### src/rtl/mult_pkg.sv
// Shared types and defaults for the multiplier sequencer/arbiter.
package mult_pkg;

  localparam int unsigned DataWDef   = 8;
  localparam int unsigned ResWDef    = 14;
  localparam int unsigned TimeoutDef = 64;
  localparam int unsigned SignW      = 4;

  typedef enum logic [1:0] {
    StIdle,
    StIssue,
    StWait,
    StResp
  } state_e;

  // Wait counter width; never below one bit so tiny timeouts still synthesize.
  function automatic int unsigned cnt_width(input int unsigned timeout);
    return (timeout > 1) ? $clog2(timeout) : 1;
  endfunction

  localparam int unsigned CntWDef = cnt_width(TimeoutDef);

endpackage

### src/rtl/mult_arbiter_if.sv
// Requester-side handshake and shared response bus of the multiplier arbiter.
interface mult_arbiter_if #(
  parameter int unsigned DATA_W = mult_pkg::DataWDef,
  parameter int unsigned RES_W  = mult_pkg::ResWDef
);

  logic                       req0;
  logic                       req1;
  logic [DATA_W-1:0]          a0;
  logic [DATA_W-1:0]          b0;
  logic [DATA_W-1:0]          a1;
  logic [DATA_W-1:0]          b1;
  logic                       ack0;
  logic                       ack1;
  logic [RES_W-1:0]           rsp_result;
  logic [mult_pkg::SignW-1:0] rsp_sign;
  logic                       rsp_err;

  // Requester view.
  modport master (
    output req0, req1, a0, b0, a1, b1,
    input  ack0, ack1, rsp_result, rsp_sign, rsp_err
  );

  // Arbiter view.
  modport slave (
    input  req0, req1, a0, b0, a1, b1,
    output ack0, ack1, rsp_result, rsp_sign, rsp_err
  );

endinterface

### src/rtl/mult_rr_arb.sv
// Two-way round-robin grant; the mask blocks the last-served requester for one cycle.
module mult_rr_arb (
  input  logic req0,
  input  logic req1,
  input  logic mask,
  input  logic grant_id,
  output logic gnt_vld,
  output logic gnt_id
);

  logic eff0;
  logic eff1;

  // Apply the mask, then break a tie against the requester served last.
  always_comb begin
    eff0    = req0 & ~(mask & ~grant_id);
    eff1    = req1 & ~(mask & grant_id);
    gnt_vld = eff0 | eff1;
    gnt_id  = 1'b0;
    if (eff0 && eff1) begin
      gnt_id = ~grant_id;
    end else if (eff1) begin
      gnt_id = 1'b1;
    end
  end

endmodule

### src/rtl/mult_arbiter.sv
// Sequencer/arbiter in front of the shared Multiplier: grants one requester,
// pulses start, waits for done under a watchdog and returns the result.
module mult_arbiter
  import mult_pkg::*;
#(
  parameter int unsigned DATA_W  = DataWDef,
  parameter int unsigned RES_W   = ResWDef,
  parameter int unsigned TIMEOUT = TimeoutDef
) (
  input  logic              clock,
  input  logic              rst_n,
  mult_arbiter_if.slave     bus,
  output logic              mul_start,
  output logic [DATA_W-1:0] mul_multiplier,
  output logic [DATA_W-1:0] mul_multiplicand,
  input  logic              mul_done,
  input  logic [RES_W-1:0]  mul_result,
  input  logic [SignW-1:0]  mul_sign,
  output logic              busy,
  output logic              grant_id
);

  localparam int unsigned CntW = cnt_width(TIMEOUT);

  state_e            state_q;
  logic              mask_q;
  logic [CntW-1:0]   wait_cnt_q;
  logic              ack0_q;
  logic              ack1_q;
  logic              start_q;
  logic              busy_q;
  logic              grant_id_q;
  logic [DATA_W-1:0] mul_a_q;
  logic [DATA_W-1:0] mul_b_q;
  logic [RES_W-1:0]  rsp_result_q;
  logic [SignW-1:0]  rsp_sign_q;
  logic              rsp_err_q;

  logic gnt_vld;
  logic gnt_id;
  logic done_ok;
  logic expired;

  mult_rr_arb u_rr_arb (
    .req0     (bus.req0),
    .req1     (bus.req1),
    .mask     (mask_q),
    .grant_id (grant_id_q),
    .gnt_vld  (gnt_vld),
    .gnt_id   (gnt_id)
  );

  // A done level in the first WAIT cycle may be left over from a previous op.
  assign done_ok = mul_done && (wait_cnt_q != '0);
  assign expired = (wait_cnt_q == CntW'(TIMEOUT - 1));

  // Control FSM with all outputs registered.
  always_ff @(posedge clock or negedge rst_n) begin
    if (!rst_n) begin
      state_q      <= StIdle;
      mask_q       <= 1'b0;
      wait_cnt_q   <= '0;
      ack0_q       <= 1'b0;
      ack1_q       <= 1'b0;
      start_q      <= 1'b0;
      busy_q       <= 1'b0;
      grant_id_q   <= 1'b1;
      mul_a_q      <= '0;
      mul_b_q      <= '0;
      rsp_result_q <= '0;
      rsp_sign_q   <= '0;
      rsp_err_q    <= 1'b0;
    end else begin
      start_q <= 1'b0;
      ack0_q  <= 1'b0;
      ack1_q  <= 1'b0;
      unique case (state_q)
        StIdle: begin
          mask_q <= 1'b0;
          if (gnt_vld) begin
            state_q    <= StIssue;
            busy_q     <= 1'b1;
            start_q    <= 1'b1;
            grant_id_q <= gnt_id;
            mul_a_q    <= gnt_id ? bus.a1 : bus.a0;
            mul_b_q    <= gnt_id ? bus.b1 : bus.b0;
          end
        end
        StIssue: begin
          state_q    <= StWait;
          wait_cnt_q <= '0;
        end
        StWait: begin
          if (done_ok) begin
            state_q      <= StResp;
            rsp_result_q <= mul_result;
            rsp_sign_q   <= mul_sign;
            rsp_err_q    <= 1'b0;
            ack0_q       <= ~grant_id_q;
            ack1_q       <= grant_id_q;
          end else if (expired) begin
            state_q      <= StResp;
            rsp_result_q <= '0;
            rsp_sign_q   <= '0;
            rsp_err_q    <= 1'b1;
            ack0_q       <= ~grant_id_q;
            ack1_q       <= grant_id_q;
          end else begin
            wait_cnt_q <= wait_cnt_q + CntW'(1);
          end
        end
        StResp: begin
          state_q <= StIdle;
          busy_q  <= 1'b0;
          mask_q  <= 1'b1;
        end
        default: state_q <= StIdle;
      endcase
    end
  end

  assign mul_start        = start_q;
  assign mul_multiplier   = mul_a_q;
  assign mul_multiplicand = mul_b_q;
  assign busy             = busy_q;
  assign grant_id         = grant_id_q;
  assign bus.ack0         = ack0_q;
  assign bus.ack1         = ack1_q;
  assign bus.rsp_result   = rsp_result_q;
  assign bus.rsp_sign     = rsp_sign_q;
  assign bus.rsp_err      = rsp_err_q;

endmodule
### src/flat_wrapper.sv
// flat-port wrapper written by rule: the top's interface ports become plain ports
module mult_arbiter_flat import mult_pkg::*;
#(
  parameter int unsigned DATA_W  = DataWDef,
  parameter int unsigned RES_W   = ResWDef,
  parameter int unsigned TIMEOUT = TimeoutDef
)
  (clock, rst_n, mul_start, mul_multiplier, mul_multiplicand, mul_done, mul_result, mul_sign, busy, grant_id, bus_req0, bus_req1, bus_a0, bus_b0, bus_a1, bus_b1, bus_ack0, bus_ack1, bus_rsp_result, bus_rsp_sign, bus_rsp_err);
  mult_arbiter_if #(.DATA_W(DATA_W), .RES_W(RES_W)) bus_i ();
  input  logic clock;
  input  logic rst_n;
  output logic mul_start;
  output logic [DATA_W-1:0] mul_multiplier;
  output logic [DATA_W-1:0] mul_multiplicand;
  input  logic mul_done;
  input  logic [RES_W-1:0] mul_result;
  input  logic [SignW-1:0] mul_sign;
  output logic busy;
  output logic grant_id;
  input wire logic [$bits(bus_i.req0)-1:0] bus_req0;
  input wire logic [$bits(bus_i.req1)-1:0] bus_req1;
  input wire logic [$bits(bus_i.a0)-1:0] bus_a0;
  input wire logic [$bits(bus_i.b0)-1:0] bus_b0;
  input wire logic [$bits(bus_i.a1)-1:0] bus_a1;
  input wire logic [$bits(bus_i.b1)-1:0] bus_b1;
  output wire logic [$bits(bus_i.ack0)-1:0] bus_ack0;
  output wire logic [$bits(bus_i.ack1)-1:0] bus_ack1;
  output wire logic [$bits(bus_i.rsp_result)-1:0] bus_rsp_result;
  output wire logic [$bits(bus_i.rsp_sign)-1:0] bus_rsp_sign;
  output wire logic [$bits(bus_i.rsp_err)-1:0] bus_rsp_err;
  assign bus_i.req0 = bus_req0;
  assign bus_i.req1 = bus_req1;
  assign bus_i.a0 = bus_a0;
  assign bus_i.b0 = bus_b0;
  assign bus_i.a1 = bus_a1;
  assign bus_i.b1 = bus_b1;
  assign bus_ack0 = bus_i.ack0;
  assign bus_ack1 = bus_i.ack1;
  assign bus_rsp_result = bus_i.rsp_result;
  assign bus_rsp_sign = bus_i.rsp_sign;
  assign bus_rsp_err = bus_i.rsp_err;
  mult_arbiter #(.DATA_W(DATA_W), .RES_W(RES_W), .TIMEOUT(TIMEOUT)) u_core (.clock(clock), .rst_n(rst_n), .bus(bus_i), .mul_start(mul_start), .mul_multiplier(mul_multiplier), .mul_multiplicand(mul_multiplicand), .mul_done(mul_done), .mul_result(mul_result), .mul_sign(mul_sign), .busy(busy), .grant_id(grant_id));
endmodule
### config.mk
export PLATFORM = asap7
export DESIGN_NAME = mult_arbiter_flat
export DESIGN_NICKNAME = d
export VERILOG_FILES = /design/src/rtl/mult_pkg.sv /design/src/rtl/mult_arbiter_if.sv /design/src/rtl/mult_rr_arb.sv /design/src/rtl/mult_arbiter.sv /design/src/flat_wrapper.sv
export SDC_FILE = /design/constraint.sdc
export NUM_CORES = 1
export LEC_CHECK = 0
export BUFFER_PORTS_ARGS = -buffer_cell BUFx2_ASAP7_75t_R
export CAP_MARGIN = 0
export CORE_UTILIZATION = 49
export CORNER = TC
export CTS_BUF_LIST = BUFx8_ASAP7_75t_R
export DETAILED_ROUTE_END_ITERATION = 12
export PLACE_DENSITY_LB_ADDON = 0.12
export SYNTH_ARGS = -nofsm -noshare
export SYNTH_HDL_FRONTEND = slang
export SYNTH_SLANG_ARGS = --single-unit
### constraint.sdc
# times in ps, capacitances in fF
create_clock -name clock -period 230 [get_ports clock]
set_input_delay 23 -clock clock [delete_from_list [all_inputs] [get_ports clock]]
set_output_delay 23 -clock clock [all_outputs]
set_load 5 [all_outputs]
### asap7_excerpts/config.mk
# Excerpt of asap7/config.mk
# The design's config.mk overrides what is set with ?=.
export DONT_USE_CELLS          = *x1p*_ASAP7* *xp*_ASAP7*
export DONT_USE_CELLS          += SDF* ICG*
export PLACE_DENSITY ?= 0.60
export MIN_ROUTING_LAYER       ?= M2
export MIN_CLK_ROUTING_LAYER   ?= M4
export MAX_ROUTING_LAYER       ?= M7
### asap7_excerpts/tech.lef
# Excerpt of asap7/lef/asap7_tech_1x_201209.lef
LAYER M2
  TYPE ROUTING ;
  DIRECTION HORIZONTAL ;
  WIDTH 0.018 ;
  PITCH 0.045 0.036 ;
END M2
LAYER M3
  TYPE ROUTING ;
  DIRECTION VERTICAL ;
  PITCH 0.036 ;
  WIDTH 0.018 ;
END M3
LAYER M4
  TYPE ROUTING ;
  DIRECTION HORIZONTAL ;
  PITCH 0.048 ;
  WIDTH 0.024 ;
END M4
LAYER M5
  TYPE ROUTING ;
  DIRECTION VERTICAL ;
  PITCH 0.048 ;
  WIDTH 0.024 ;
END M5
LAYER M6
  TYPE ROUTING ;
  DIRECTION HORIZONTAL ;
  PITCH 0.064 ;
  WIDTH 0.032 ;
END M6
LAYER M7
  TYPE ROUTING ;
  DIRECTION VERTICAL ;
  PITCH 0.064 ;
  WIDTH 0.032 ;
  TYPE ROUTING ;
  DIRECTION VERTICAL ;
END M7
# Excerpt of asap7/lef/asap7sc7p5t_28_R_1x_220121a.lef
SITE asap7sc7p5t
  CLASS CORE ;
  SIZE 0.054 BY 0.270 ;
END asap7sc7p5t
### asap7_excerpts/setRC.tcl
# Excerpt of asap7/setRC.tcl
# kohm/um and fF/um, for estimates until the routed wires are extracted.
set_layer_rc -layer M2 -resistance 4.62311E-02 -capacitance 1.84542E-01
set_layer_rc -layer M3 -resistance 3.63251E-02 -capacitance 1.53955E-01
set_layer_rc -layer M4 -resistance 2.03083E-02 -capacitance 1.89434E-01
set_layer_rc -layer M5 -resistance 1.93005E-02 -capacitance 1.71593E-01
set_layer_rc -layer M6 -resistance 1.18619E-02 -capacitance 1.76146E-01
set_layer_rc -layer M7 -resistance 1.25311E-02 -capacitance 1.47030E-01
set_wire_rc -signal -resistance 3.23151E-02 -capacitance 1.73323E-01
set_wire_rc -clock -resistance 5.13971E-02 -capacitance 1.44549E-01
### asap7_excerpts/cells.lib
/* Parts of the Liberty data used for synthesis and timing (excerpt, values as in the source). It
   holds, for a selection of cell families, the type with the most total area after synthesis of run
   1. It also covers part of the worst setup path after synthesis of run 1. Delay tables are given
   for some arcs of that path. The other tables are samples, cut to their first index points. Units
   and nominal conditions, the same in each file, are given once. Everything else is left out. */
/* asap7/lib/NLDM/asap7sc7p5t_AO_RVT_TT_nldm_211120.lib.gz */
library (asap7sc7p5t_AO_RVT_TT_nldm_211120) {
  delay_model : table_lookup;
  capacitive_load_unit (1,ff);
  leakage_power_unit : "1pW";
  time_unit : "1ps";
  voltage_unit : "1V";
  input_threshold_pct_fall : 50;
  input_threshold_pct_rise : 50;
  nom_temperature : 25;
  nom_voltage : 0.7;
  output_threshold_pct_fall : 50;
  output_threshold_pct_rise : 50;
  slew_lower_threshold_pct_fall : 10;
  slew_lower_threshold_pct_rise : 10;
  slew_upper_threshold_pct_fall : 90;
  slew_upper_threshold_pct_rise : 90;
  operating_conditions (PVT_0P7V_25C) {
    process : 1;
    temperature : 25;
    voltage : 0.7;
  }
  power_lut_template (power_template_7x7_x1) {
    variable_1 : input_transition_time;
    variable_2 : total_output_net_capacitance;
  }
  cell (AO31x2_ASAP7_75t_R) {
    area : 0.23328;
    leakage_power () {
      value : 216.797;
    }
    pin (Y) {
      direction : output;
      function : "(A1 * A2 * A3) + (B)";
      internal_power () {
        related_pin : "B";
        when : "(!A1 * !A2 * !A3)";
        rise_power (power_template_7x7_x1) {
          index_1 ("5, 10, 20");
          index_2 ("1.44, 2.88");
          values ( \
            "0.143009, 0.151412", \
            "0.134089, 0.141969", \
            "0.124217, 0.129509" \
          );
        }
      }
    }
    pin (A1) {
      direction : input;
      capacitance : 1.10756;
    }
    pin (A2) {
      direction : input;
      capacitance : 1.03094;
    }
    pin (A3) {
      direction : input;
      capacitance : 1.02065;
    }
    pin (B) {
      direction : input;
      capacitance : 0.911775;
    }
  }
}
/* asap7/lib/NLDM/asap7sc7p5t_INVBUF_RVT_TT_nldm_220122.lib.gz */
library (asap7sc7p5t_INVBUF_RVT_TT_nldm_211120) {
  lu_table_template (delay_template_7x7_x1) {
    variable_1 : input_net_transition;
    variable_2 : total_output_net_capacitance;
  }
  cell (BUFx6f_ASAP7_75t_R) {
    area : 0.1458;
    pin (Y) {
      direction : output;
      function : "A";
      timing () {
        related_pin : "A";
        timing_sense : positive_unate;
        timing_type : combinational;
        cell_rise (delay_template_7x7_x1) {
          index_1 ("5, 10, 20, 40, 80, 160, 320");
          index_2 ("2.88, 5.76, 11.52, 23.04, 46.08, 92.16, 184.32");
          values ( \
            "14.6889, 17.1104, 21.3629, 29.3102, 44.8283, 75.684, 137.297", \
            "16.4199, 18.8364, 23.095, 31.0416, 46.5694, 77.4367, 139.047", \
            "19.7255, 22.1322, 26.3731, 34.3126, 49.7557, 80.5637, 142.182", \
            "24.7103, 27.1907, 31.4782, 39.4574, 54.9336, 85.8037, 147.427", \
            "31.5073, 34.1041, 38.4662, 46.4557, 61.9693, 92.7839, 154.335", \
            "40.4254, 43.3018, 47.886, 55.9021, 71.342, 102.21, 164.215", \
            "51.7087, 55.0676, 60.1395, 68.4044, 83.7605, 114.497, 176.085" \
          );
        }
      }
    }
    pin (A) {
      direction : input;
      capacitance : 1.20287;
    }
  }
  cell (INVx1_ASAP7_75t_R) {
    area : 0.04374;
    leakage_power () {
      value : 51.1588;
    }
    pin (Y) {
      direction : output;
      function : "!A";
    }
    pin (A) {
      direction : input;
      capacitance : 0.619928;
    }
  }
  cell (INVx2_ASAP7_75t_R) {
    area : 0.05832;
    pin (Y) {
      direction : output;
      function : "!A";
      timing () {
        related_pin : "A";
        timing_sense : negative_unate;
        timing_type : combinational;
        cell_fall (delay_template_7x7_x1) {
          index_1 ("5, 10, 20, 40, 80, 160, 320");
          index_2 ("1.44, 2.88, 5.76, 11.52, 23.04, 46.08, 92.16");
          values ( \
            "5.72438, 8.12161, 12.8499, 22.1735, 40.862, 78.2716, 153.012", \
            "7.30973, 9.83937, 14.5092, 23.8839, 42.5137, 79.938, 154.639", \
            "9.59509, 12.9774, 18.1067, 27.4291, 46.1422, 83.5147, 158.124", \
            "12.5998, 17.2747, 24.2315, 34.7631, 53.3924, 90.5851, 165.239", \
            "16.4394, 22.9061, 32.6405, 46.77, 67.9027, 104.956, 179.416", \
            "21.1929, 30.1373, 43.4081, 62.7872, 91.71, 134.283, 208.809", \
            "26.7563, 38.9331, 57.5861, 84.5454, 124.127, 182.486, 267.653" \
          );
        }
      }
    }
    pin (A) {
      direction : input;
      capacitance : 1.19281;
    }
  }
}
/* asap7/lib/NLDM/asap7sc7p5t_OA_RVT_TT_nldm_211120.lib.gz */
library (asap7sc7p5t_OA_RVT_TT_nldm_211120) {
  cell (OA31x2_ASAP7_75t_R) {
    area : 0.2187;
    leakage_power () {
      value : 191.122;
    }
    pin (Y) {
      direction : output;
      function : "(A1 * B1) + (A2 * B1) + (A3 * B1)";
    }
    pin (A1) {
      direction : input;
      capacitance : 0.881756;
    }
    pin (A2) {
      direction : input;
      capacitance : 0.886317;
    }
    pin (A3) {
      direction : input;
      capacitance : 1.06364;
    }
    pin (B1) {
      direction : input;
      capacitance : 0.5018;
    }
  }
}
/* asap7/lib/NLDM/asap7sc7p5t_SEQ_RVT_TT_nldm_220123.lib */
library (asap7sc7p5t_SEQ_RVT_TT_nldm_220123) {
  power_lut_template (passive_power_template_7x1) {
    variable_1 : input_transition_time;
  }
  cell (DFFASRHQNx1_ASAP7_75t_R) {
    area : 0.37908;
    leakage_power () {
      value : 288.555;
    }
    pin (QN) {
      direction : output;
      function : "IQN";
    }
    pin (CLK) {
      direction : input;
      capacitance : 0.462899;
      internal_power () {
        when : "(!D * !RESETN * !SETN * !QN)";
        rise_power (passive_power_template_7x1) {
          index_1 ("5, 10, 20");
          values ( \
            "0.267014, 0.264108, 0.259228" \
          );
        }
      }
    }
    pin (D) {
      direction : input;
      capacitance : 0.561679;
    }
    pin (RESETN) {
      direction : input;
      capacitance : 0.73979;
    }
    pin (SETN) {
      direction : input;
      capacitance : 1.07945;
    }
    ff (IQN,IQNN) {
      clear : "!SETN";
      clocked_on : "CLK";
      next_state : "!D";
      preset : "!RESETN";
    }
  }
}
/* asap7/lib/NLDM/asap7sc7p5t_SIMPLE_RVT_TT_nldm_211120.lib.gz */
library (asap7sc7p5t_SIMPLE_RVT_TT_nldm_211120) {
  lu_table_template (delay_template_7x7_x1) {
    variable_1 : input_net_transition;
    variable_2 : total_output_net_capacitance;
  }
  cell (AND3x1_ASAP7_75t_R) {
    area : 0.08748;
    leakage_power () {
      value : 100.76;
    }
    pin (Y) {
      direction : output;
      function : "(A * B * C)";
    }
    pin (A) {
      direction : input;
      capacitance : 0.589755;
    }
    pin (B) {
      direction : input;
      capacitance : 0.553015;
    }
    pin (C) {
      direction : input;
      capacitance : 0.55229;
    }
  }
  cell (NAND3x2_ASAP7_75t_R) {
    area : 0.2916;
    pin (Y) {
      direction : output;
      function : "(!A) + (!B) + (!C)";
      timing () {
        related_pin : "A";
        timing_sense : negative_unate;
        timing_type : combinational;
        cell_rise (delay_template_7x7_x1) {
          index_1 ("5, 10, 20, 40, 80, 160, 320");
          index_2 ("1.44, 2.88, 5.76, 11.52, 23.04, 46.08, 92.16");
          values ( \
            "10.0111, 13.2101, 19.2395, 30.9823, 53.9194, 99.8116, 191.5", \
            "11.6855, 14.8976, 20.9829, 32.7412, 55.7795, 101.688, 193.45", \
            "15.0663, 18.3944, 24.4955, 36.3726, 59.4762, 105.506, 197.161", \
            "19.9792, 24.3837, 31.6093, 43.3951, 66.7025, 112.613, 204.164", \
            "27.0679, 33.1407, 42.8769, 57.9245, 81.8119, 127.144, 219.245", \
            "37.7032, 45.8685, 59.0778, 79.4407, 110.022, 157.381, 248.88", \
            "54.1809, 64.9756, 82.8188, 109.901, 152.677, 215.081, 310.711" \
          );
        }
      }
    }
    pin (A) {
      direction : input;
      capacitance : 2.64384;
    }
    pin (B) {
      direction : input;
      capacitance : 2.58437;
    }
    pin (C) {
      direction : input;
      capacitance : 2.38467;
    }
  }
}
# After elaboration in Yosys (flattened, before gate mapping)
# Cells that the tools add are included.
totals:
  regBits: 49
  in_bits: 55
  output_inout_bits: 40
  elab_cells: 70
op_classes:
  addsub: 1
  eq_ne: 8
  muxes: 28
  bitwise_logic: 8
  n_reduce_logical: 12
op_table:
  columns: ["op", "count"]
  rows:
  - ["2-to-1 mux 14 bit", 2]
  - ["2-to-1 mux 8 bit", 2]
  - ["2-to-1 mux 1 bit", 13]
  - ["2-to-1 mux 6 bit", 2]
  - ["one-hot mux 6 bit (2 select lines)", 1]
  - ["2-to-1 mux 4 bit", 2]
  - ["one-hot mux 2 bit (4 select lines)", 1]
  - ["AND reduction 2 bit", 4]
  - ["adder 6 x 1 -> 6 bit, second input constant", 1]
  - ["equality test 6 bit, second input constant", 1]
  - ["2-to-1 mux 2 bit", 3]
  - ["nonzero test 2 bit", 3]
  - ["nonzero test 6 bit", 1]
  - ["bitwise AND 1 bit", 4]
  - ["equality test 2 bit, second input constant", 2]
  - ["inequality test 2 bit, second input constant", 2]
  - ["one-hot mux 1 bit (2 select lines)", 2]
  - ["inequality test 3 x 1 -> 1 bit, second input constant", 1]
  - ["NOT 1 bit", 3]
  - ["AND reduction 3 bit", 1]
  - ["equality test 2 x 1 -> 1 bit, second input constant", 1]
  - ["logical AND 1 bit", 2]
  - ["logical NOT 2 bit", 1]
  - ["inequality test 2 x 1 -> 1 bit, second input constant", 1]
  - ["bitwise OR 1 bit", 1]

# Logic depth before layout (Yosys ltp)
# Gate-level depths: netlist of run 1.
logic_depth:
  ltp_word: 7
  ltp_mapped: 6
  ltp_nobuf: 4

# Cells and area by module
# From an unflattened synthesis of run 1, not the netlist that was laid out.
hier_totals:
  cells_unflattened: 252
  area_unflattened_um2: 36.013
modules_own_cells:
  columns: ["mod", "instances", "cells_per_inst", "area_each_um2", "seq_area_each_um2"]
  rows:
  - ["mult_arbiter", 1, 245, 35.356, 18.575]
  - ["mult_rr_arb", 1, 7, 0.656, 0.000]

# Worst setup path before layout of run 1
# No wires, ideal clock.
synth_timing:
  kind: "register -> register"
  start: "reg u_core.grant_id_q, in the netlist u_core.grant_id"
  end: "reg u_core.mul_b_q[6], in the netlist u_core.mul_multiplicand[6]"
  setup_ps: 19.0
  t_arrival_ps: 243.6
  t_required_ps: 211.0
  slack_ps: -32.6
  stages_incl_launch_ff: 7
  n_path_buf: 2
  path_cell_list: "DFFASRHQNx1 -> INVx2 -> AO211x2 -> BUFx12f -> NAND3x2 -> BUFx6f -> OA31x2"
synth_via:
  elab_chain_len: 7
  elab_cells_between_ends: 13
  classes_between: "mux (3); bitwise (8); reduce/logical (2)"
synth_lines:
  columns: ["item", "line", "source"]
  rows:
  - ["start, declared", "mult_arbiter.sv:32", "logic grant_id_q;"]
  - ["start signal, assigned", "mult_arbiter.sv:84", "grant_id_q <= gnt_id;"]
  - ["NOT 1 bit", "mult_rr_arb.sv:16, mult_rr_arb.sv:21", null]
  - ["bitwise AND 1 bit", "mult_rr_arb.sv:16", "eff0 = req0 & ~(mask & ~grant_id);"]
  - ["NOT 1 bit", "mult_rr_arb.sv:16", null]
  - ["bitwise AND 1 bit", "mult_rr_arb.sv:16", null]
  - ["logical AND 1 bit", "mult_rr_arb.sv:20", "if (eff0 && eff1) begin"]
  - ["2-to-1 mux 1 bit", "mult_rr_arb.sv:20", null]
  - ["2-to-1 mux 8 bit", "mult_arbiter.sv:86", "mul_b_q <= gnt_id ? bus.b1 : bus.b0;"]
  - ["end signal, assigned", "mult_arbiter.sv:86", null]
  - ["end, declared", "mult_arbiter.sv:34", "logic [DATA_W-1:0] mul_b_q;"]
# Several ways; a longest one is shown, not always the timed one.
# A chain may end at the register's enable or synchronous reset.

# Final worst setup path of run 1
layout_timing:
  start: "reg u_core.grant_id_q, in the netlist u_core.grant_id"
  end: "reg u_core.mul_a_q[1], in the netlist u_core.mul_multiplier[1]"
layout_via:
  elab_chain_len: 7
  elab_cells_between_ends: 13
  classes_between: "mux (3); bitwise (8); reduce/logical (2)"
layout_lines:
  columns: ["item", "line", "source"]
  rows:
  - ["NOT 1 bit", "mult_rr_arb.sv:16, mult_rr_arb.sv:21", null]
  - ["bitwise AND 1 bit", "mult_rr_arb.sv:16", null]
  - ["NOT 1 bit", "mult_rr_arb.sv:16", null]
  - ["bitwise AND 1 bit", "mult_rr_arb.sv:16", null]
  - ["logical AND 1 bit", "mult_rr_arb.sv:20", null]
  - ["2-to-1 mux 1 bit", "mult_rr_arb.sv:20", null]
  - ["2-to-1 mux 8 bit", "mult_arbiter.sv:85", "mul_a_q <= gnt_id ? bus.a1 : bus.a0;"]
  - ["end signal, assigned", "mult_arbiter.sv:85", null]
  - ["end, declared", "mult_arbiter.sv:33", "logic [DATA_W-1:0] mul_a_q;"]
# Several ways; a longest one is shown, not always the timed one.

# Cells and area after synthesis of run 1, for the excerpt's cell types
synth_cell_usage:
  columns: ["lib_cell", "count", "total_area_um2"]
  rows:
  - ["DFFASRHQNx1", 49, 18.575]
  - ["AO31x2", 16, 3.732]
  - ["OA31x2", 16, 3.499]
  - ["INVx1", 49, 2.143]
  - ["AND3x1", 17, 1.487]
  - ["BUFx6f", 4, 0.583]
  - ["NAND3x2", 1, 0.292]
  - ["INVx2", 1, 0.058]
  - ["types not in the excerpt (23)", 100, 10.585]
  - ["total", 253, 40.955]

# Worst setup path after synthesis of run 1, arc by arc
# No wires, ideal clock.
synth_path_start:
  kind: "register -> register"
  launch_clock_arrival_ps: 0.0
synth_arcs:
  columns: ["lib_cell", "arc", "edge_in_out", "in_slew_ps", "fanout", "load_fF", "arc_delay_ps"]
  rows:
  - ["DFFASRHQNx1", "CLK to QN", "rise to rise", 0.0, 5, 4.34, 70.4]
  - ["INVx2", "A to Y", "rise to fall", 51.4, 4, 7.45, 30.0]
  - ["AO211x2", "A1 to Y", "fall to fall", 35.3, 1, 2.34, 31.8]
  - ["BUFx12f", "A to Y", "fall to fall", 14.5, 10, 12.14, 22.3]
  - ["NAND3x2", "A to Y", "fall to rise", 12.7, 10, 8.99, 28.5]
  - ["BUFx6f", "A to Y", "rise to rise", 54.3, 10, 8.24, 31.5]
  - ["OA31x2", "A1 to Y", "rise to rise", 17.6, 1, 0.56, 29.0]
synth_path_end:
  t_arrival_ps: 243.6
  t_required_ps: 211.0
  slack_ps: -32.6

==> results of run 1 <==
-- timing repair --
| item | CTS | global route |
|---|---|---|
| setup buffers | 1 | 1 |
| resized for setup | 2 | 11 |
| hold buffers | 19 | 0 |
| endpoints found under the hold margin | 37 | 0 |
| setup endpoints to repair | 16 | 37 |
| pin swaps | 0 | 20 |
| cloned | 1 | 2 |
-- metrics by stage --
step,hold WS (ps),std cells,power (mW),area [µm²],utilization (%)
after detailed placement,41.0,473,1.37,53.0,65.5
final,0.728,505,1.57,56.2,69.5
after floorplan,-3.67,301,1.17,43.1,-
after global routing,1.34,505,1.62,56.2,69.5
after CTS,1.38,502,1.55,55.7,68.9
after global placement,40.4,473,1.37,53.0,65.5
-- cell usage after synthesis (4+ instances only) --
cell	number	area share, %
DFFASRHQNx1	49	45
INVx1	49	5.2
AO32x1	19	5.4
AND3x1	17	3.6
OA21x2	17	4.2
AO31x2	16	9.1
OA31x2	16	8.5
BUFx2	9	1.6
AO21x1	7	1.5
AND2x2	6	1.3
NOR2x1	6	1.3
AOI211x1	4	1.7
BUFx6f	4	1.4
OAI21x1	4	1.1
OR5x1	4	1.1
-- critical path: cells and delay by family, from the launching register on --
kind	cells	cell delay [ps]
compound gates	3	67
flops	1	69
buf+inv	3	70
-- cell type report --
| cell class | instances | area (µm²) | area share, % |
|---|---|---|---|
| multi-input cells | 133 | 18.1 | 32.2 |
| well taps | 66 | 1.92 | 3.42 |
| flip-flops and latches | 49 | 18.6 | 33.0 |
| clock buffers | 5 | 0.875 | 1.56 |
| tie cells | 49 | 2.14 | 3.81 |
| inverters | 50 | 2.20 | 3.92 |
| clock inverters | 3 | 0.219 | 0.389 |
| repair buffers | 150 | 12.2 | 21.7 |
-- power by group through the flow --
stage / Combinational (mW) / Sequential (mW) / Clock, mW
6_report: 0.965 / 0.441 / 0.162
5_1_grt: 1.00 / 0.446 / 0.172
4_1_cts: 0.943 / 0.441 / 0.165
3_5_place_dp: 0.925 / 0.448 / 0
3_3_place_gp: 0.920 / 0.446 / 0
2_1_floorplan: 0.718 / 0.447 / 0
-- logic make-up (layout without fill, tap and decap cells) --
kind of cell,count (synthesis),count (layout),synth area share [%]
AO/OA/AOI/OAI,87,87,33.1
buffers and inverters,70,208,10.5
flip-flops,49,49,45.4
AND/OR/NAND/NOR,45,45,10.6
adder cells (fa/ha/maj),1,1,0.320
other,1,49,0.107
-- cell usage in the layout, fill, tap and decap left out, types with 16 or more instances in the layout --
| cell type | netlist | layout |
|---|---|---|
| AO31x2 | 16 | 16 |
| OA21x2 | 17 | 17 |
| BUFx2 | 9 | 113 |
| OA31x2 | 16 | 16 |
| AO32x1 | 19 | 19 |
| AND3x1 | 17 | 17 |
| INVx1 | 49 | 50 |
| DFFASRHQNx1 | 49 | 49 |
| TIEHIx1 | 1 | 49 |
| BUFx3 | 3 | 25 |
-- registers in the layout, indices dropped and copies added, names as in the netlist --
register and cells:
u_core.bus.rsp_err 1, u_core.state_q 2, u_core.grant_id 1, u_core.bus.rsp_result 14, u_core.mul_start 1, u_core.wait_cnt_q 6
u_core.mul_multiplicand 8, u_core.bus.ack1 1, u_core.mul_multiplier 8, u_core.bus.ack0 1, u_core.bus.rsp_sign 4, u_core.busy 1
u_core.mask_q 1
-- how the worst max path moves through the flow --
stage                                            end  slack (ps)  cells past startpoint            startpoint
after detailed placement  u_core.mul_multiplicand[7]        -0.2                      5       u_core.grant_id
after global placement      u_core.mul_multiplier[7]           2                      5       u_core.grant_id
after CTS                       u_core.wait_cnt_q[1]         0.5                      4  u_core.wait_cnt_q[2]
final                       u_core.mul_multiplier[1]           2                      6       u_core.grant_id
after global routing        u_core.bus.rsp_result[1]          -5                      5  u_core.wait_cnt_q[2]
after floorplan           u_core.mul_multiplicand[6]         -33                      6       u_core.grant_id
-- per-layer routing --
| layer | GRT usage [%] | wire [µm] | share of wire [%] |
|---|---|---|---|
| M7 | 0 | 0 | 0 |
| M3 | 17.1 | 422 | 50 |
| M6 | 0 | 0 | 0 |
| M2 | 15.8 | 286 | 34 |
| M5 | 2.92 | 35 | 4.2 |
| M4 | 3.66 | 94 | 11 |
==> summary.md, run 1 <==
| Metric | Value |
|---|---|
| R2R cell count | 6 |
| CTS tree | done |
| Initial Util | 50.7% |
| Flops & latches, synth | 49 |
| CP startpoint kind | flop |
| DP Worst Slack | -0.164 ps |
| 1st-iter DRT viols | 46 |
| Die H | 11.1 µm |
| Mapped Area | 41.0 µm² |
| Switching power | 0.662 mW |
| Gate power share | 61.5% |
| DRT antenna net count | 0 |
| Top_reg_cell synth | DFFASRHQNx1 |
| Max-Cap Viols | 0 |
| CTS Buf Count | 5 |
| Setup TNS | 0 ps |
| PortBufs | 94 |
| Final WS setup | 2.04 ps |
| Fin. max-slew vios | 0 |
| Max FO, Critical Path | 16 |
| Yosys warns | 1 |
| Post-route DRC | 0 |
| DIE AREA | 124 µm² |
| Least-Margin Pin Slew | 99.8 ps |
| Worst EP required | 262 ps |
| Hold WC Path Type | input port to async pin |
| Fmax | 4.39 GHz |
| Slowest-stage cell, CP | DFFASRHQNx1 |
| Largest net degree at the start of global routing | 23 |
| Count of different cell masters after synthesis | 31 |
| Area delta synth->final | 37.2% |
| Final hold violations | 0 |
| Max incr delay on CP | 69 ps |
| Kind of critical path | flop to flop |
| Clock Path Buffers | 2 |
| TritonRoute pass-1 iters | 4 |
| RSZ-0062 raised after global routing | yes |
| Switching share of power | 42.2% |
| Power share of the sequential group | 28.1% |
| Hpwl dp | 648 µm |
| Layout Skew | 2.65 ps |
| Rel. slew slack | 68.8% |
| Power Dens Cells | 27900 mW/mm² |
| Cell internal pwr | 0.907 mW |
| Crit. End Element | flop |
| Syn Inst Count | 253 |
| Status | completed |
| Peak VDD IR | 0.00922 V |
| Number of fill cells | 425 |
| GPL Wtd Cong | 0.571 |
| Final min period | 228 ps |
| # nets final | 493 |
| Clk Latency, worst-skew pair | 49 ps |
| Share of cells above drive strength 1 | 50.1% |
| Final Setup Violations | 0 |
| Clock slew at reported path FFs | 18 ps |
| Clock Sinks | 49 |
| CTS root buf | BUFx8 |
| First-pass GRT wire length | 1300 µm |
| Flop-to-flop setup slack | 2 ps |
| GRT Overall Usage | 8.10% |
| # diodes | 0 |
| Mean post-synth cell area | 0.162 µm² |
| Part of the power in the clock network | 10.3% |
| CP arrival | 260 ps |
| Most frequent cell on the critical path | BUFx3 |
| Final Cycle Share | 99.1% |
| Final WL | 839 µm |
| R2r endpoint | u_core.mul_multiplier[1] |
| Vias | 3093 |
| Via/cell ratio | 6.12 |
| Async set or reset register ratio after synthesis | 100% |
| I/O pins | 95 |
| Grt total ovfl | 0 |
| H-tree depth | 2 |
| Cells along the critical path | BUFx3, BUFx3, AOI21x1, BUFx6f, OA21x2, OA31x2 |
| P_leak | 38.5 nW |
| Core Rows | 33 |
| Core area | 80.8 µm² |
| Vias in the first global route | 2958 |
| Die Wd | 11.1 µm |
| Avg WL per Cell | 1.66 µm |
| Sequential share of the synthesized area | 45.4% |
| Worst r2r src | u_core.grant_id |
Note: power is estimated with default switching activity, not from simulation.
==> inputs of run 2 (changes only) <==
Settings changed: BUFFER_PORTS_ARGS -buffer_cell BUFx2_ASAP7_75t_R to default, CORE_UTILIZATION 49 to 58, DONT_BUFFER_PORTS from default to 1, HOLD_SLACK_MARGIN from default to 8.0, SYNTH_HIERARCHICAL from default to 1, SYNTH_MINIMUM_KEEP_SIZE from default to 0.
==> run 2 against run 1 <==
  * The run now ends with setup timing unresolved
  * Setup slack lost 52 ps
  * Via count shrank 4.1%
  * Worst hold slack better by 6.9 ps
  * Cell count shrank 9.5%
  * Critical path type unchanged
  * Critical endpoint is now u_core/mul_multiplicand[6]
  * Largest cell class unchanged
  * Highest routed layer unchanged
==> summary.md, run 2 <==
| Metric | Value |
|---|---|
| Status | complete, but fails checks |
| Failing checks | setup timing |
| Crit. End Element | flop |
| Final WL | 822 µm (-2.0%) |
| Placed Instance Area | 40.5 µm² (-24%) |
| CTS tree | done |
| Power Dens Cells | 28100 mW/mm² (+0.55%) |
| Largest cells by area after synthesis | DFFASRHQNx1 52%, INVx1 8.0%, AO32x1 5.8% |
| Cell internal pwr | 0.764 mW (-16%) |
| Fmax | 3.58 GHz (-18%) |
| # nets final | 455 (-7.7%) |
| Layout Skew | 2.47 ps (-0.176 ps) |
| Mapped Area | 36.0 µm² (-12%) |
| Post-route DRC | 0 (unchanged) |
| Mean post-synth cell area | 0.143 µm² (-12%) |
| Rel. slew slack | 31.1% (-38 points) |
| Max FO, Critical Path | 9 (-7) |
| TritonRoute pass-1 iters | 2 (-2) |
| Die H | 9.88 µm (-11%) |
| Worst EP required | 261 ps (about the same) |
| # diodes | 0 (unchanged) |
| Most common cell after layout, fill and taps aside | BUFx2 |
| Area delta synth->final | 35.6% |
| DRT antenna net count | 0 (unchanged) |
| Power share of the sequential group | 32.7% (+4.6 points) |
| Final Instance Area | 48.8 µm² (-13%) |
| P_leak | 35.5 nW (-8.0%) |
| Final min period | 279 ps (+51.5 ps) |
| Clock slew at reported path FFs | 20 ps (+2 ps) |
| Largest register FFs | 14 (unchanged) |
| Largest net degree at the start of global routing | 50 (+120%) |
| Flop-to-flop setup slack | -49 ps (-52 ps) |
| Most frequent cells in the layout | 69 x BUFx2, 65 x INVx1, 49 x DFFASRHQNx1, 49 x TIEHIx1, 23 x BUFx3 |
| RSZ-0062 raised after global routing | yes |
| Final WS setup | -49.5 ps (-51.5 ps) |
| Syn Inst Count | 252 (-0.40%) |
| Share of cells above drive strength 1 | 39.4% (-11 points) |
| CTS root buf | BUFx8 |
| Worst hold slack | 7.59 ps (+6.87 ps) |
| DIE AREA | 97.6 µm² (-21%) |
| Core area | 59.2 µm² (-27%) |
| 1st-iter DRT viols | 162 (+250%) |
| Synth top cells by count | 66 x INVx1, 49 x DFFASRHQNx1, 19 x NAND2x1 |
| PortBufs | 0 (-100%) |
| GPL Wtd Cong | 0.527 (-7.7%) |
| Clock Sinks | 49 (unchanged) |
| Top_reg_cell synth | DFFASRHQNx1 |
| GRT Overall Usage | 10.5% (+2.4 points) |
| Number of fill cells | 248 (-42%) |
| Part of the power in the clock network | 12.0% (+1.7 points) |
| Async set or reset register ratio after synthesis | 100% (unchanged) |
| Hold WC Path Type | input port to async pin |
| Largest area contributor in the netlist | DFFASRHQNx1 |
| Switching power | 0.607 mW (-8.3%) |
| Via/cell ratio | 6.49 (+6.0%) |
| First-pass GRT wire length | 1330 µm (+2.2%) |
| Gate power share | 55.2% (-6.3 points) |
| CTS Buf Count | 5 (unchanged) |
| Die Wd | 9.88 µm (-11%) |
| Grt total ovfl | 0 (unchanged) |
| Avg WL per Cell | 1.80 µm (+8.3%) |
| Vias | 2966 (-4.1%) |
| Max-Cap Viols | 0 (unchanged) |
| Flops & latches, synth | 49 (unchanged) |
| Final Cycle Share | 122% (+22 points) |
| CP arrival | 310 ps (+50 ps) |
| Fin. max-slew vios | 0 (unchanged) |
| Count leader, synth | INVx1 |
| Least-Margin Pin Slew | 220 ps (+121 ps) |
| Final Setup Violations | 42 (+42) |
| I/O pins | 95 (unchanged) |
| H-tree depth | 2 (unchanged) |
| R2R cell count | 10 (+4) |
| Worst r2r src | u_core/grant_id |
| Hpwl dp | 518 µm (-20%) |
| Setup TNS | -1110 ps (-1110 ps) |
| CP startpoint kind | flop |
| Vias in the first global route | 2770 (-6.4%) |
| Kind of critical path | flop to flop |
| Clk Latency, worst-skew pair | 48 ps (about the same) |
| Sequential share of the synthesized area | 51.6% (+6.2 points) |
| Synth top area share | 51.6% (+6.2 points) |
| Final hold violations | 0 (unchanged) |
| Yosys warns | 34 (+33) |
| Core Rows | 28 (-15%) |
| R2r endpoint | u_core/mul_multiplicand[6] |
| Clock Path Buffers | 2 (unchanged) |
| Count of different cell masters after synthesis | 36 (+16%) |
| Peak VDD IR | 0.00833 V (-9.7%) |
| DP Worst Slack | -49.7 ps (-49.5 ps) |
| Switching share of power | 44.3% (+2.1 points) |
| Initial Util | 60.8% (+10 points) |
[run 2: critical path, cell delays in order, from the launching register on]
cell and delay (ps):
DFFASRHQNx1 68, INVx3 14, AND2x4 20, AO21x1 20, OA22x2 29, INVx2 8
OR3x2 22, BUFx6f 20, INVx6 8, OA211x2 36, AOI21x1 14
[run 2: how the worst max path moves through the flow]
stage / startpoint / to / slack, ps / cells after the start
after detailed placement: u_core/grant_id / u_core/mul_multiplier[0] / -50 / 9
after floorplan: u_core/grant_id / u_core/mul_multiplicand[7] / -76 / 11
after global routing: u_core/grant_id / u_core/mul_multiplicand[5] / -56 / 10
after global placement: u_core/grant_id / u_core/mul_multiplicand[5] / -44 / 9
after CTS: u_core/grant_id / u_core/mul_multiplicand[5] / -46 / 10
final: u_core/grant_id / u_core/mul_multiplicand[6] / -49 / 10
[run 2: cells by family after synthesis]
group | after synthesis | synth area share (%)
other | 1 | 0.121
adder cells (fa/ha/maj) | 1 | 0.364
buffers and inverters | 84 | 13.2
AO/OA/AOI/OAI | 70 | 21.9
flip-flops | 49 | 51.6
AND/OR/NAND/NOR | 47 | 12.8
[run 2: what timing repair did]
action                                 CTS  global route
cloned                                   6             0
setup buffers                            7             2
gates resized for setup                 19            11
pin swaps                               10             7
endpoints found under the hold margin   83             0
hold buffers                            69             0
setup endpoints to repair               38            45
[run 2: power groups by stage]
stage | registers [mW] | logic, mW | clock network [mW]
after floorplan | 0.450 | 0.569 | 0
after global placement | 0.453 | 0.629 | 0
after detailed placement | 0.454 | 0.637 | 0
after CTS | 0.448 | 0.729 | 0.166
after global routing | 0.454 | 0.785 | 0.173
final | 0.449 | 0.757 | 0.165
[run 2: per-stage QoR]
stage               cells  total power, mW  utilization, %
floorplan             300             1.02               -
global placement      366             1.08            68.4
detailed placement    366             1.09            68.4
CTS                   456             1.34            81.6
global route          457             1.41            82.5
finish                457             1.37            82.5
[run 2: final cells by class]
class / instances / area (µm²) / area share (%)
timing repair buffer: 106 / 9.29 / 19.0
tap: 56 / 1.63 / 3.34
multi-input combinational: 118 / 12.8 / 26.1
sequential: 49 / 18.6 / 38.0
inverter: 69 / 3.18 / 6.51
timing repair inverter: 2 / 0.175 / 0.358
clock inverter: 3 / 0.219 / 0.448
clock buffer: 5 / 0.875 / 1.79
tie: 49 / 2.14 / 4.39
[run 2: per-layer routing]
layer  global-route usage, %  wire (µm)
M3                      21.7        407
M5                      4.18         52
M7                         0          0
M2                      21.4        251
M6                         0          0
M4                      4.22        110
==> inputs of run 3 (changes only) <==
Settings changed: CELL_PAD_IN_SITES_DETAIL_PLACEMENT from default to 0, CELL_PAD_IN_SITES_GLOBAL_PLACEMENT from default to 1, CORE_UTILIZATION 58 to 47, REMOVE_ABC_BUFFERS from default to 1, SYNTH_HIERARCHICAL 1 to default, SYNTH_MINIMUM_KEEP_SIZE 0 to default.
==> run 3 against run 2 <==
  * The flow still finishes with violations (setup timing)
  * Sequential power down 1%
  * Core utilization decreased by 20 points
  * Largest cell class unchanged
  * Clock skew is 0.63 ps higher
  * Wire length rose by 9.6%
  * Critical path type unchanged
  * Largest power group unchanged
  * Via count is 2.0% higher
==> summary.md, run 3 (synthesized netlist as in run 1, its figures left out) <==
| Metric | Value |
|---|---|
| Status | complete, but fails checks |
| Failing checks | setup timing |
| Clock Sinks | 49 (unchanged) |
| Vias | 3025 (+2.0%) |
| Clk Latency, worst-skew pair | 50 ps (about the same) |
| Number of fill cells | 441 (+78%) |
| Kind of critical path | flop to flop |
| PortBufs | 0 (unchanged) |
| Top Metal Used | M5 |
| Hpwl dp | 616 µm (+19%) |
| DRT antenna net count | 0 (unchanged) |
| Share of cells above drive strength 1 | 44.4% (+5.0 points) |
| Most common cell after layout, fill and taps aside | BUFx2 |
| Final Power | 1.49 mW (+8.8%) |
| Core Rows | 34 (+21%) |
| Initial Util | 48.0% (-13 points) |
| Layout Skew | 3.11 ps (+0.634 ps) |
| Via/cell ratio | 6.55 (+0.89%) |
| Final Cycle Share | 101% (-21 points) |
| Largest net degree at the start of global routing | 50 (unchanged) |
| Grt total ovfl | 0 (unchanged) |
| P_leak | 34.7 nW (-2.1%) |
| Crit. End Element | flop |
| Fin. max-slew vios | 0 (unchanged) |
| GPL Wtd Cong | 0.528 (+0.25%) |
| Worst hold slack | 8.82 ps (+1.23 ps) |
| Wl on M2 | 283 µm (+13%) |
| Max-Cap Viols | 0 (unchanged) |
| Final WS setup | -2.27 ps (+47.2 ps) |
| DIE AREA | 128 µm² (+32%) |
| Vias in the first global route | 3005 (+8.5%) |
| GRT Overall Usage | 8.77% (-1.7 points) |
| CP arrival | 276 ps (-34 ps) |
| Fmax | 4.31 GHz (+20%) |
| Rel. slew slack | 32.1% (+0.92 points) |
| Final min period | 232 ps (-47.2 ps) |
| Die Wd | 11.3 µm (+15%) |
| Setup crit start | u_core.wait_cnt_q[1] |
| CTS tree | done |
| Least-Margin Pin Slew | 217 ps (-2.96 ps) |
| I/O pins | 95 (unchanged) |
| # diodes | 0 (unchanged) |
| Die H | 11.3 µm (+15%) |
| Clock slew at reported path FFs | 20 ps (about the same) |
| Hold WC Path Type | input port to flop |
| Avg WL per Cell | 1.95 µm (+8.4%) |
| Power Dens Cells | 28100 mW/mm² (about the same) |
| M4 wire len | 105 µm (-4.5%) |
| H-tree depth | 2 (unchanged) |
| Final Setup Violations | 11 (-74%) |
| Final hold violations | 0 (unchanged) |
| First-pass GRT wire length | 1410 µm (+6.4%) |
| M3 Routed Length | 467 µm (+15%) |
| CP startpoint kind | flop |
| Post-route DRC | 0 (unchanged) |
| 1st-iter DRT viols | 67 (-59%) |
| Max FO, Critical Path | 20 (+11) |
| Core area | 85.3 µm² (+44%) |
| Final WL | 901 µm (+9.6%) |
| CTS root buf | BUFx8 |
| # nets final | 448 (-1.5%) |
| Worst EP required | 274 ps (+13 ps) |
| Largest register FFs | 14 (unchanged) |
| Hold Path Origin | bus_a1[3] |
| RSZ-0062 raised after global routing | yes |
| Clock Path Buffers | 2 (unchanged) |
| Area delta synth->final | 29.7% |
| CTS Buf Count | 5 (unchanged) |
| TritonRoute pass-1 iters | 4 (+2) |
| Peak VDD IR | 0.00731 V (-12%) |
| Most frequent cells in the layout | 73 x BUFx2, 49 x INVx1, 49 x DFFASRHQNx1, 49 x TIEHIx1, 23 x BUFx3 |
| Worst r2r src | u_core.wait_cnt_q[1] |
==> run 3: changes by cell type in the layout (fill, tap and decap cells not counted), moves of 15 or more <==
cell,delta
AND3x1,+16
OA31x2,+16
OA211x2,-16
AO31x2,+16
AOI21x1,-16
INVx1,-16
NAND2x1,-15
==> run 3: power by group <==
group | internal (mW) | switching (mW) | leakage [nW]
registers | 0.396 | 0.0474 | 8.33
clock network | 0.0826 | 0.0929 | 1.57
logic | 0.360 | 0.513 | 24.8
total | 0.838 | 0.653 | 34.7
==> run 3: area by class of cell <==
class	count	area, µm²	share of cell area, %
Clock inverter	3	0.510	0.960
Timing Repair Buffer	105	8.76	16.5
Sequential cell	49	18.6	35.0
Tie cell	49	2.14	4.03
Inverter	50	2.20	4.14
Clock buffer	5	0.875	1.65
Tap cell	68	1.98	3.73
Multi-Input combinational cell	133	18.1	34.0
==> run 3: critical path, cell delays in order (launching register included) <==
cell	delay [ps]
DFFASRHQNx1	73
OR5x1	54
NOR2x1	22
OAI21x1	14
BUFx6f	26
AO32x1	35
==> run 3: final timing paths <==
kind	to	slack (ps)	cells past startpoint
min reg2reg	u_core.busy	68	2
min	u_core.mul_multiplier[3]	9	3
min in group asynchronous	u_core.mul_multiplicand[7]	10	1
max reg2reg	u_core.bus.rsp_sign[3]	-2	5
max	u_core.bus.rsp_sign[3]	-2	5
max in group asynchronous	u_core.grant_id	136	1
==> run 3: metal layers <==
metal | vias up | GRT usage (%)
M1 | 1123 | -
M2 | 1626 | 16.3
M3 | 224 | 19.9
M4 | 52 | 3.57
M5 | 0 | 2.86
M6 | 0 | 0
M7 | - | 0
==> run 3: repair_timing <==
item,4_1_cts,5_1_grt
hold endpoints to repair,85,2
setup buffers,0,1
hold buffers,71,2
resized for setup,2,3
setup endpoints to repair,8,37
pin swaps,0,23
==> run 3: per-stage QoR <==
| stage | std cells | setup WS, ps | util (%) | area, µm² | setup TNS, ps |
|---|---|---|---|---|---|
| after global placement | 380 | -2.42 | 54.1 | 46.1 | -3.82 |
| after detailed placement | 380 | -0.919 | 54.1 | 46.1 | -0.919 |
| after floorplan | 281 | -72.0 | - | 40.9 | -2473 |
| final | 462 | -2.27 | 62.3 | 53.1 | -9.37 |
| after CTS | 459 | 0.328 | 61.9 | 52.8 | 0 |
| after global routing | 462 | -6.01 | 62.3 | 53.1 | -102 |
